## config.mk

```make
export PLATFORM = asap7
export DESIGN_NAME = fetch_unit
export DESIGN_NICKNAME = d
export VERILOG_FILES = /design/src/rtl/fetch_unit.sv
export SDC_FILE = /design/constraint.sdc
export NUM_CORES = 1
export LEC_CHECK = 0
export BUFFER_PORTS_ARGS = -buffer_cell BUFx2_ASAP7_75t_R
export CORE_MARGIN = 1.2
export CORE_UTILIZATION = 37
export CORNER = TC
export CTS_CLUSTER_SIZE = 25
export DETAILED_ROUTE_END_ITERATION = 16
export PLACE_DENSITY = 0.51
export SETUP_SLACK_MARGIN = 40.0
export SLEW_MARGIN = 20
export SYNTH_ARGS = -nofsm -noshare
export SYNTH_HDL_FRONTEND = slang
export SYNTH_SLANG_ARGS = --single-unit
```

## constraint.sdc

```tcl
# times in ps, capacitances in fF
create_clock -name clk -period 660 [get_ports clk]
set_input_delay 33 -clock clk [delete_from_list [all_inputs] [get_ports clk]]
set_output_delay 33 -clock clk [all_outputs]
set_load 5 [all_outputs]
```

## src/rtl/fetch_unit.sv

```systemverilog
// Instruction fetch: owns the fetch PC, issues in-order word requests and
// buffers returned instructions in a prefetch queue drained by decode.
`timescale 1ns/1ps
module fetch_unit #(
    parameter int          XLEN        = 64,
    parameter int          QUEUE_DEPTH = 4,
    parameter logic [63:0] RESET_PC    = 64'h0,
    parameter logic [31:0] NOP_INSTR   = 32'h00000013
) (
    input  logic            clk,
    input  logic            reset,
    output logic            imem_req_valid,
    input  logic            imem_req_ready,
    output logic [XLEN-1:0] imem_req_addr,
    input  logic            imem_resp_valid,
    input  logic [31:0]     imem_resp_data,
    input  logic            redirect_valid,
    input  logic [XLEN-1:0] redirect_pc,
    output logic            id_valid,
    input  logic            id_ready,
    output logic [31:0]     id_instr,
    output logic [XLEN-1:0] id_pc
);
    localparam int AW = $clog2(QUEUE_DEPTH);
    localparam int CW = AW + 1;

    logic [XLEN-1:0] fetch_pc;
    logic [31:0]     q_instr [QUEUE_DEPTH];
    logic [XLEN-1:0] q_pc    [QUEUE_DEPTH];
    logic [XLEN-1:0] pf_pc   [QUEUE_DEPTH];
    logic [AW-1:0]   q_head, q_tail, pf_head, pf_tail;
    logic [CW-1:0]   count, inflight, discard, inflight_nxt;
    logic [CW:0]     used;
    logic            req_fire, resp_ok, enq, deq;

    assign used           = {1'b0, count} + {1'b0, inflight};
    assign imem_req_valid = !reset && !redirect_valid
                            && (used < (CW+1)'(QUEUE_DEPTH));
    assign imem_req_addr  = fetch_pc;
    assign req_fire       = imem_req_valid && imem_req_ready;

    // A response with nothing outstanding is a protocol error and is ignored
    assign resp_ok = imem_resp_valid && (inflight != '0);
    assign enq     = resp_ok && !redirect_valid && (discard == '0);

    assign id_valid = (count != '0) && !redirect_valid;
    assign deq      = id_valid && id_ready;
    assign id_instr = (count != '0) ? q_instr[q_head] : NOP_INSTR;
    assign id_pc    = (count != '0) ? q_pc[q_head] : '0;

    assign inflight_nxt = inflight + CW'(req_fire) - CW'(resp_ok);

    always_ff @(posedge clk) begin
        if (enq) begin
            q_instr[q_tail] <= imem_resp_data;
            q_pc[q_tail]    <= pf_pc[pf_head];
        end
        if (req_fire)
            pf_pc[pf_tail] <= fetch_pc;
    end

    always_ff @(posedge clk or posedge reset) begin
        if (reset) begin
            fetch_pc <= XLEN'(RESET_PC);
            q_head   <= '0;
            q_tail   <= '0;
            pf_head  <= '0;
            pf_tail  <= '0;
            count    <= '0;
            inflight <= '0;
            discard  <= '0;
        end else begin
            inflight <= inflight_nxt;
            if (req_fire) begin
                pf_tail  <= pf_tail + AW'(1);
                fetch_pc <= fetch_pc + XLEN'(4);
            end
            if (resp_ok)
                pf_head <= pf_head + AW'(1);
            // Everything still outstanding after this cycle belongs to the old stream
            if (redirect_valid) begin
                fetch_pc <= redirect_pc & ~XLEN'(3);
                q_head   <= '0;
                q_tail   <= '0;
                count    <= '0;
                discard  <= inflight_nxt;
            end else begin
                if (resp_ok && discard != '0)
                    discard <= discard - CW'(1);
                if (enq)
                    q_tail <= q_tail + AW'(1);
                if (deq)
                    q_head <= q_head + AW'(1);
                count <= count + CW'(enq) - CW'(deq);
            end
        end
    end
endmodule

```

==> results.py, run 1 <==
metrics = {
    "outcome": {
        "status": "finished clean",
    },
    "power_and_ir_drop": {
        "clkPwrFrac": 0.181,
        "switchingPower_uw": 2050,
        "leakagePower_uw": 0.501,
        "ir_worst_vdd_mv": 3.07,
        "sw_frac_of_total": 0.355,
        "p_int_uw": 3720,
        "power_density_nw_per_um2": 10500,
        "pwr-share-seq": 0.372,
        "pwr-share-comb": 0.447,
    },
    "finish": {
        "area_delta_synth_final_pct": 12.7,
        "fin_nets": 4379,
        "drive_gt1_frac": 0.421,
        "antenna_cells": 0,
        "final_util": 0.422,
    },
    "timing": {
        "maxSlewHeadroom": 0.199,
        "worst_slew_pin_slew_ps": 256,
        "hold_viol": 0,
        "fmax_mhz": 2050,
        "tns_ps": 0,
        "skew_ps": 11.7,
        "setup_viol": 0,
        "rsz0062_at_grt": "no",
        "fin_crit_ps": 487,
        "slew_viol_final": 0,
        "period_share": 0.738,
    },
    "detailed_routing": {
        "wirelength_mm": 11.5,
        "initialDrtViolationCount": 625,
        "vias": 33600,
        "dr.pass1.iters": 4,
        "wl_per_cell_um": 2.47,
        "ant_nets": 0,
        "via_per_inst": 7.24,
        "drt_drc_violations_left": 0,
    },
    "logic_synthesis": {
        "ys_ff_latch": 703,
        "synthCells": 3794,
        "synth_top_area_frac": 0.374,
        "synth.distinct_cells": 37,
        "synth-main-ff-cell": "DFFHQNx1",
        "synth_area_per_cell_um2": 0.128,
        "yosysWarningCount": 1,
        "synth_area_leaders": "DFFHQNx1, NAND2x1, OA21x2, OA211x2, DFFASRHQNx1",
        "syn_area_um2": 486,
        "synth_top_area_cell": "DFFHQNx1",
        "async_reset_ff_frac": 0.112,
        "yosysSeqAreaShare": 0.436,
    },
    "setup_path": {
        "end_kind": "flop",
        "cp-start-kind": "flop",
        "worstPathArrival_ps": 572,
        "r2r_cells": 7,
        "critPathKind": "reg -> reg",
        "rrSetupSlack_ps": 173,
        "cp_max_fo": 42,
        "required_ps": 745,
    },
    "floorplan": {
        "fp.dieW_um": 38.6,
        "rows": 133,
        "dieArea_um2": 1490,
        "ios": 264,
        "dieHeight_um": 38.6,
        "initial_core_util": 0.374,
        "core_area_um2": 1300,
    },
    "clocking": {
        "htreeDepth": 2,
        "cts_tree": "done",
        "cts_root_buf": "BUFx8",
        "clock_sinks": 703,
        "post-cts-setup-buffers": 0,
        "clk_pin_slew_worst_paths_ps": 18,
        "clk_latency_ps": 104,
        "cts_buffer_depth": 3,
        "cts_buffers": 42,
    },
    "grt": {
        "grt_first_pass_wirelength_mm": 17.0,
        "grt_max_degree": 189,
        "grt_pass1_vias": 29200,
        "grt_use_total": 0.0897,
        "gr-total-overflow": 0,
    },
    "hold_path": {
        "hp-class": "in -> reg",
        "hold_depth": 6,
    },
    "placement": {
        "port_buffers": 257,
        "gp_congestion": 0.548,
        "hpwl_mm": 7.20,
    },
    "run": {
        "maxCapViolCount": 0,
    },
}
[state kept, by name, summed over array words and instances (netlist names)]
register,count
count,3
q_instr,128
pf_head,2
q_head,2
pf_pc,248
inflight,3
pf_tail,2
imem_req_addr,62
q_tail,2
q_pc,248
discard,3
[logic make-up after synthesis]
logic type | share of synthesized area
AOI/OAI and AO/OA | 0.267
and+or+nand+nor | 0.207
DFF | 0.436
buffers and inverters | 0.0811
xor gates and xnor gates | 0.00765
adders and majority gates | 0.00111
other | 0.000180
[stage by stage]
step	setup slack (ps)	std cells	power, uW	instance area [um2]	hold slack (ps)
4_1_cts	174	4638	5790	546	0.142
5_1_grt	154	4642	5980	548	0.994
2_1_floorplan	285	3875	4300	490	41.2
3_3_place_gp	189	4217	4720	502	60.0
3_5_place_dp	189	4217	4730	502	60.3
6_report	173	4642	5760	548	10.2
[layer usage]
layer / wire (um) / up-vias / global-route usage
M1: - / 13400 / -
M2: 5330 / 18800 / 0.235
M3: 5160 / 1232 / 0.171
M4: 718 / 216 / 0.0189
M5: 247 / 0 / 0.0134
M6: 0 / 0 / 0
M7: 0 / - / 0
[power by group through the flow]
stage	clock network, uW	registers, uW	logic, uW
2_1_floorplan	0	2160	2140
3_3_place_gp	0	2190	2530
3_5_place_dp	0	2190	2540
4_1_cts	1060	2150	2580
5_1_grt	1100	2160	2720
6_report	1040	2140	2580
[what timing repair did]
| item | CTS | global route |
|---|---|---|
| endpoints found under the setup margin | 0 | 0 |
| hold buffers | 343 | 0 |
| hold endpoints to repair | 244 | 0 |
| gates resized for setup | 0 | 0 |
[synth_stat cells (all sizes together) (10+ instances only)]
master       n
AND2       241
AND3        42
AND4        13
AO21       251
AO22        19
AO221       10
AO32        20
AOI21      126
BUF        295
DFFASRHQN   79
DFFHQN     624
INV        397
NAND2      635
NOR2        99
OA21       531
OA211      266
OR2         18
OR3         50
OR4         18
OR5         12
XNOR2       19
[worst max-delay path: stages (launching register included)]
cell         delay (ps)
DFFASRHQNx1          82
AND3x1               36
OR5x1                79
NOR2x1               32
AND2x2              109
BUFx6f               60
AO21x1               27
BUFx2                17
[cell usage in the layout (no fill, tap or decap), types with 2 or more instances in the layout]
cell type,count
AND2x2,241
AND3x1,42
AND4x1,13
AND5x1,8
AO21x1,251
AO221x1,10
AO22x1,19
AO32x1,20
AOI211x1,2
AOI21x1,126
BUFx10,18
BUFx16f,40
BUFx2,607
BUFx24,6
BUFx3,23
BUFx4f,5
BUFx6f,17
BUFx8,6
DFFASRHQNx1,79
DFFHQNx1,624
FAx1,2
INVx1,394
INVx2,3
INVx3,3
NAND2x1,635
NOR2x1,99
OA211x2,266
OA21x2,531
OAI21x1,6
OR2x2,18
OR3x1,50
OR4x1,17
OR5x1,12
TIEHIx1,79
TIELOx1,4
XNOR2x1,2
XNOR2x2,17
XOR2x2,4
[area by class of cell]
| class | count | area [um2] |
|---|---|---|
| fill | 6793 | 752 |
| inverter | 397 | 17.4 |
| clock buffer | 72 | 18.2 |
| timing repair buffer | 651 | 51.4 |
| tap | 333 | 9.71 |
| clock inverter | 6 | 0.758 |
| multi-input combinational | 2397 | 235 |
| sequential | 703 | 212 |
| tie | 83 | 3.63 |
[final timing paths]
path                                             start                            end
worst min-delay path                          id_ready          q_head[0]$_DFFE_PP0P_
max in group asynchronous                        reset  imem_req_addr[31]$_DFFE_PP0P_
worst min register to register  pf_pc[2][47]$_DFFE_PP_         pf_pc[2][47]$_DFFE_PP_
worst max-delay path             inflight[1]$_DFF_PP0_        q_instr[3][0]$_DFFE_PP_
worst max register to register   inflight[1]$_DFF_PP0_        q_instr[3][0]$_DFFE_PP_
min in group asynchronous                        reset  imem_req_addr[56]$_DFFE_PP0P_
Power figures use the tool's default switching activity.
==> run 2, diff against run 1 <==
ABC_AREA = 1   (was not set)
clock period = 480 ps   (was 660 ps; I/O delays follow)
==> run 2 against run 1 <==
Net effect: utilization grew 0.24 points; flip-flop and latch count is the same; first-iteration DRC count shrank 1.8%; synthesized cell count shrank 6.7%; sequential power grew 40%.
==> results.py, run 2 <==
metrics = {
    "outcome": {
        "status": "finished clean",
    },
    "timing": {
        "setup_viol": 0,
        "rsz0062_at_grt": "no",
        "slew_viol_final": 0,
        "fmax_mhz": 2320,
        "fin_crit_ps": 432,
        "maxSlewHeadroom": 0.337,
        "skew_ps": 11.7,
        "hold_viol": 0,
        "period_share": 0.900,
        "tns_ps": 0,
        "worst_slew_pin_slew_ps": 212,
    },
    "logic_synthesis": {
        "synth-main-ff-cell": "DFFHQNx1",
        "synthCells": 3541,
        "synth_comb_area_leader": "compound AO/OA/AOI/OAI gates",
        "synth_top_area_cell": "DFFHQNx1",
        "synth_area_per_cell_um2": 0.133,
        "synth_common_cells": "AO21x1, DFFHQNx1, NOR2x1, NAND2x1, BUFx2",
        "yosysSeqAreaShare": 0.449,
        "syn_area_um2": 472,
        "synth_xor_area_frac": 0.0113,
        "yosysMostFrequentCell": "AO21x1",
        "yosysWarningCount": 1,
        "synth-compound-area-share": 0.301,
        "synth.distinct_cells": 42,
        "synth_top_area_frac": 0.386,
        "yosys.area_share.simple": 0.172,
        "ys_ff_latch": 703,
        "async_reset_ff_frac": 0.112,
        "synth_area_leaders": "DFFHQNx1, AO21x1, NOR2x1, DFFASRHQNx1, NAND2x1",
        "yosys.area_share.adder": 0.00114,
    },
    "detailed_routing": {
        "dr_wl_m3_mm": 5.04,
        "ant_nets": 0,
        "wl_m2_mm": 5.15,
        "initialDrtViolationCount": 614,
        "dr_wl_m4_um": 696,
        "drt_drc_violations_left": 0,
        "vias": 32900,
        "via_per_inst": 7.35,
        "wirelength_mm": 11.1,
        "dr.pass1.iters": 4,
        "wl_per_cell_um": 2.48,
    },
    "setup_path": {
        "critPathKind": "reg -> reg",
        "required_ps": 563,
        "crit_path_max_incr_delay_ps": 74,
        "worstPathArrival_ps": 515,
        "path_cells": "OR2x2, MAJx2, NAND3x1, BUFx6f, NAND2x1, INVx2, BUFx6f, AO22x1, BUFx2, AO21x1, BUFx2",
        "end_kind": "flop",
        "cp_max_fo": 39,
        "cp-start-kind": "flop",
        "cpMaxStageDelayCell": "DFFASRHQNx1",
    },
    "clocking": {
        "cts_buffers": 42,
        "clock_sinks": 703,
        "cts_buffer_depth": 3,
        "clk_latency_ps": 103,
        "cts_tree": "done",
        "htreeDepth": 2,
        "clk_pin_slew_worst_paths_ps": 17,
        "cts_root_buf": "BUFx8",
    },
    "finish": {
        "drive_gt1_frac": 0.271,
        "most-common-layout-cells": "AO21x1, BUFx2, DFFHQNx1",
        "antenna_cells": 0,
        "layout_commonest_cell": "AO21x1",
        "fin_nets": 4213,
        "top_regs": "pf_pc: 248 flops, q_pc: 248 flops, q_instr: 128 flops",
        "area_delta_synth_final_pct": 13.3,
    },
    "floorplan": {
        "initial_core_util": 0.374,
        "rows": 131,
        "ios": 264,
        "dieArea_um2": 1450,
        "fp.dieW_um": 38.1,
        "dieHeight_um": 38.1,
        "core_area_um2": 1260,
    },
    "hold_path": {
        "hp-class": "in -> reg",
    },
    "grt": {
        "gr-total-overflow": 0,
        "grt_first_pass_wirelength_mm": 16.8,
        "use_m3": 0.175,
        "grt_pass1_vias": 30000,
        "grt_max_degree": 186,
        "grt_most_used_layer": "M2",
        "grtUsagem4": 0.0194,
        "gr-usage-m2": 0.235,
        "grt_use_total": 0.0904,
    },
    "placement": {
        "port_buffers": 257,
        "hpwl_mm": 6.78,
        "gp_congestion": 0.543,
    },
    "power_and_ir_drop": {
        "leakagePower_uw": 0.451,
        "total_power_uw": 7720,
        "ir_worst_vdd_mv": 5.33,
        "power_density_nw_per_um2": 14400,
    },
    "run": {
        "maxCapViolCount": 0,
    },
}
==> run 2: cell count changes after synthesis, moves of 30 or more <==
cell,delta
AO21x1,+835
OAI21x1,+30
INVx1,-302
AO21x2,+30
OA211x2,-261
BUFx3,+34
BUFx2,-85
NOR2x1,+414
OR3x1,-38
OA21x2,-347
AND2x2,-211
NAND2x1,-360
==> run 2: path summary, 6_finish.rpt <==
path / startpoint / end / slack, ps / depth (start not counted)
max: inflight[0]$_DFF_PP0_ / imem_req_addr[45]$_DFFE_PP0P_ / 48 / 11
min: redirect_pc[25] / imem_req_addr[25]$_DFFE_PP0P_ / 10 / 6
max reg2reg: inflight[0]$_DFF_PP0_ / imem_req_addr[45]$_DFFE_PP0P_ / 48 / 11
min reg2reg: pf_pc[3][4]$_DFFE_PP_ / pf_pc[3][4]$_DFFE_PP_ / 65 / 2
max in group asynchronous: reset / imem_req_addr[46]$_DFFE_PP0P_ / 304 / 8
min in group asynchronous: reset / imem_req_addr[26]$_DFFE_PP0P_ / 12 / 6
==> run 2: area by class of cell <==
type	instances	area, um2
Multi-Input combinational cell	2440	229
Sequential cell	703	212
Tap cell	328	9.56
Clock inverter	7	0.569
Fill cell	6545	726
Tie cell	83	3.63
Clock buffer	71	17.2
Timing Repair Buffer	728	57.2
Inverter	111	5.28
==> run 2: cells by family after synthesis <==
| logic type | Yosys count |
|---|---|
| AOI/OAI and AO/OA | 1506 |
| xor gates and xnor gates | 33 |
| adders and majority gates | 3 |
| buffers and inverters | 396 |
| DFF | 703 |
| other | 2 |
| and+or+nand+nor | 898 |
==> run 2: timing repair <==
item,in CTS,in global routing
hold buffers,412,0
gates resized for setup,3,10
cloned,0,0
endpoints found under the hold margin,230,0
setup endpoints to repair,10,63
setup buffers,0,1
==> run 2: power breakdown <==
part,switching [uW],internal [uW],total (uW)
Combinational,1790,1570,3350
Sequential,360,2630,2990
Clock,632,739,1370
==> run 2: per-stage QoR <==
stage          hold WS, ps  instance area (um2)   util  cells  worst slack, ps
5_1_grt               2.19                  534  0.424   4471             20.1
4_1_cts              0.209                  534  0.423   4469             38.1
6_report              10.1                  534  0.424   4471             48.2
2_1_floorplan         29.8                  475      -   3622             77.3
3_3_place_gp          48.2                  486  0.385   3979             87.2
3_5_place_dp          48.3                  486  0.385   3979             86.6
==> run 2: per-layer routing <==
metal	part of all wire	vias up
M1	-	13000
M3	0.45	1196
M2	0.46	18500
M5	0.020	0
M6	0	0
M4	0.063	189
M7	0	-
==> run 2: worst max-delay path: cells and delay by family (launching register included) <==
| kind | cells | cell delay (ps) |
|---|---|---|
| buffers and inverters | 5 | 147 |
| and+or+nand+nor | 3 | 73 |
| DFF | 1 | 74 |
| adders and majority gates | 1 | 30 |
| AOI/OAI and AO/OA | 2 | 50 |
==> run 3, diff against run 2 <==
ABC_AREA = not set   (was 1)
CTS_CLUSTER_DIAMETER = 5   (was not set)
==> run 3 against run 2 <==
Net effect: combinational power rose by 7.8%; fmax fell by 1.1%; clock-buffer cell count rose by 136; clock skew rose by 1.6 ps; hold slack improved by 3.3 ps; cell area rose by 12%; final cell count rose by 11%; die area rose by 2.8%; global-route usage rose by 0.28 points; critical path type unchanged; setup slack got worse by 4.9 ps.
==> results.py, run 3 (synthesis results as in run 1) <==
metrics = {
    "outcome": {
        "status": "finished clean",
    },
    "finish": {
        "stdcell_count": 4976,
        "ff_latch_area_um2": 212,
        "nFillCells": 6682,
        "most-common-layout-cells": "BUFx2, NAND2x1, DFFHQNx1",
        "fin_nets": 4647,
        "antenna_cells": 0,
        "top_regs": "pf_pc: 248 flops, q_pc: 248 flops, q_instr: 128 flops",
        "final_util": 0.462,
        "multiInputGateArea_um2": 235,
        "area_delta_synth_final_pct": 23.6,
        "layout_commonest_cell": "BUFx2",
        "drive_gt1_frac": 0.463,
    },
    "timing": {
        "fmax_mhz": 2290,
        "period_share": 0.910,
        "tns_ps": 0,
        "hold_viol": 0,
        "rsz0062_at_grt": "yes",
        "maxSlewHeadroom": 0.301,
        "setup_ws_ps": 43.3,
        "slew_viol_final": 0,
        "worst_slew_pin_slew_ps": 224,
        "fin_crit_ps": 437,
        "setup_viol": 0,
        "skew_ps": 13.3,
    },
    "grt": {
        "grt_max_degree": 189,
        "gr-usage-m2": 0.237,
        "grt_first_pass_wirelength_mm": 17.5,
        "grt_pass1_vias": 31100,
        "grtUsagem4": 0.0249,
        "use_m3": 0.174,
        "gr-total-overflow": 0,
        "grt_use_total": 0.0932,
        "grt_most_used_layer": "M2",
    },
    "setup_path": {
        "cp-start-kind": "flop",
        "end_kind": "flop",
        "required_ps": 573,
        "worstPathArrival_ps": 530,
        "cp_max_fo": 100,
        "critPathKind": "reg -> reg",
    },
    "clocking": {
        "cts_tree": "done",
        "clock_sinks": 703,
        "clk_latency_ps": 118,
        "cts_buffers": 130,
        "htreeDepth": 4,
        "cts_root_buf": "BUFx8",
        "cts_buffer_depth": 3,
        "clk_pin_slew_worst_paths_ps": 9,
    },
    "placement": {
        "gp_congestion": 0.540,
        "hpwl_mm": 7.31,
        "port_buffers": 257,
        "detailedPlace.worstSlack_ps": 59.6,
        "dp_cells": 4248,
    },
    "detailed_routing": {
        "drt_drc_violations_left": 0,
        "vias": 35300,
        "wirelength_mm": 11.7,
        "wl_m2_mm": 5.38,
        "via_per_inst": 7.09,
        "initialDrtViolationCount": 777,
        "dr_wl_m3_mm": 5.24,
        "dr_wl_m4_um": 789,
        "wl_per_cell_um": 2.36,
        "ant_nets": 0,
        "dr.pass1.iters": 4,
    },
    "floorplan": {
        "dieArea_um2": 1490,
        "rows": 133,
        "core_area_um2": 1300,
        "ios": 264,
        "initial_core_util": 0.374,
        "fp.dieW_um": 38.6,
        "dieHeight_um": 38.6,
    },
    "power_and_ir_drop": {
        "leakagePower_uw": 0.578,
        "total_power_uw": 9970,
        "ir_worst_vdd_mv": 6.56,
        "power_density_nw_per_um2": 16600,
    },
    "hold_path": {
        "hp-class": "in -> reg",
    },
    "run": {
        "maxCapViolCount": 0,
    },
}
-- run 3: changes by cell type in the layout (fill, tap and decap cells not counted), sizes merged, moves of 30 or more --
cell,delta
OR3,+38
NOR2,-417
OA211,+261
INV,+303
NAND2,+357
OAI21,-30
AO21,-865
BUF,+239
OA21,+347
AND2,+208
-- run 3: through the flow --
step	instance area [um2]	hold slack [ps]
after CTS	599	0.209
after global placement	505	51.2
final	601	13.4
after floorplan	490	32.2
after detailed placement	505	51.0
after global routing	601	5.32
-- run 3: path summary, 6_finish.rpt --
path,slack [ps],cells after the start,from,end
setup / recovery,43,7,inflight[1]$_DFF_PP0_,q_instr[3][2]$_DFFE_PP_
hold / removal,13,5,imem_req_ready,inflight[0]$_DFF_PP0_
setup reg to reg,43,7,inflight[1]$_DFF_PP0_,q_instr[3][2]$_DFFE_PP_
hold reg to reg,64,2,pf_pc[2][49]$_DFFE_PP_,pf_pc[2][49]$_DFFE_PP_
max in group asynchronous,354,8,reset,imem_req_addr[37]$_DFFE_PP0P_
min in group asynchronous,25,8,reset,imem_req_addr[12]$_DFFE_PP0P_
-- run 3: critical path, cell delays in order (launching register included) --
cell and delay [ps]:
DFFASRHQNx1 80, AND3x1 35, OR5x1 78, NOR2x1 32, AND2x2 32, BUFx10 32
AO21x1 40, BUFx2 18
-- run 3: cell type report --
type,instances,area share
Tap cell,333,0.0162
Timing Repair Buffer,831,0.109
Multi-Input combinational cell,2397,0.391
Tie cell,83,0.00605
Clock buffer,207,0.0917
Inverter,397,0.0290
Sequential cell,703,0.353
Clock inverter,25,0.00437
-- run 3: power by group --
part	leakage (uW)	internal, uW	switching [uW]
logic	0.337	1740	1860
registers	0.153	2640	332
clock network	0.0884	2410	982
-- run 3: timing repair --
item                                   4_1_cts  5_1_grt
cloned                                       0        0
pin swaps                                    0       40
hold buffers                               489        0
gates resized for setup                      6       15
setup endpoints to repair                   91       92
endpoints found under the hold margin      245        0
setup buffers                                0        5
-- run 3: per-layer routing --
metal | part of all wire | vias up
M6 | 0 | 0
M2 | 0.46 | 19600
M3 | 0.45 | 1359
M4 | 0.067 | 328
M1 | - | 14000
M7 | 0 | -
M5 | 0.028 | 2
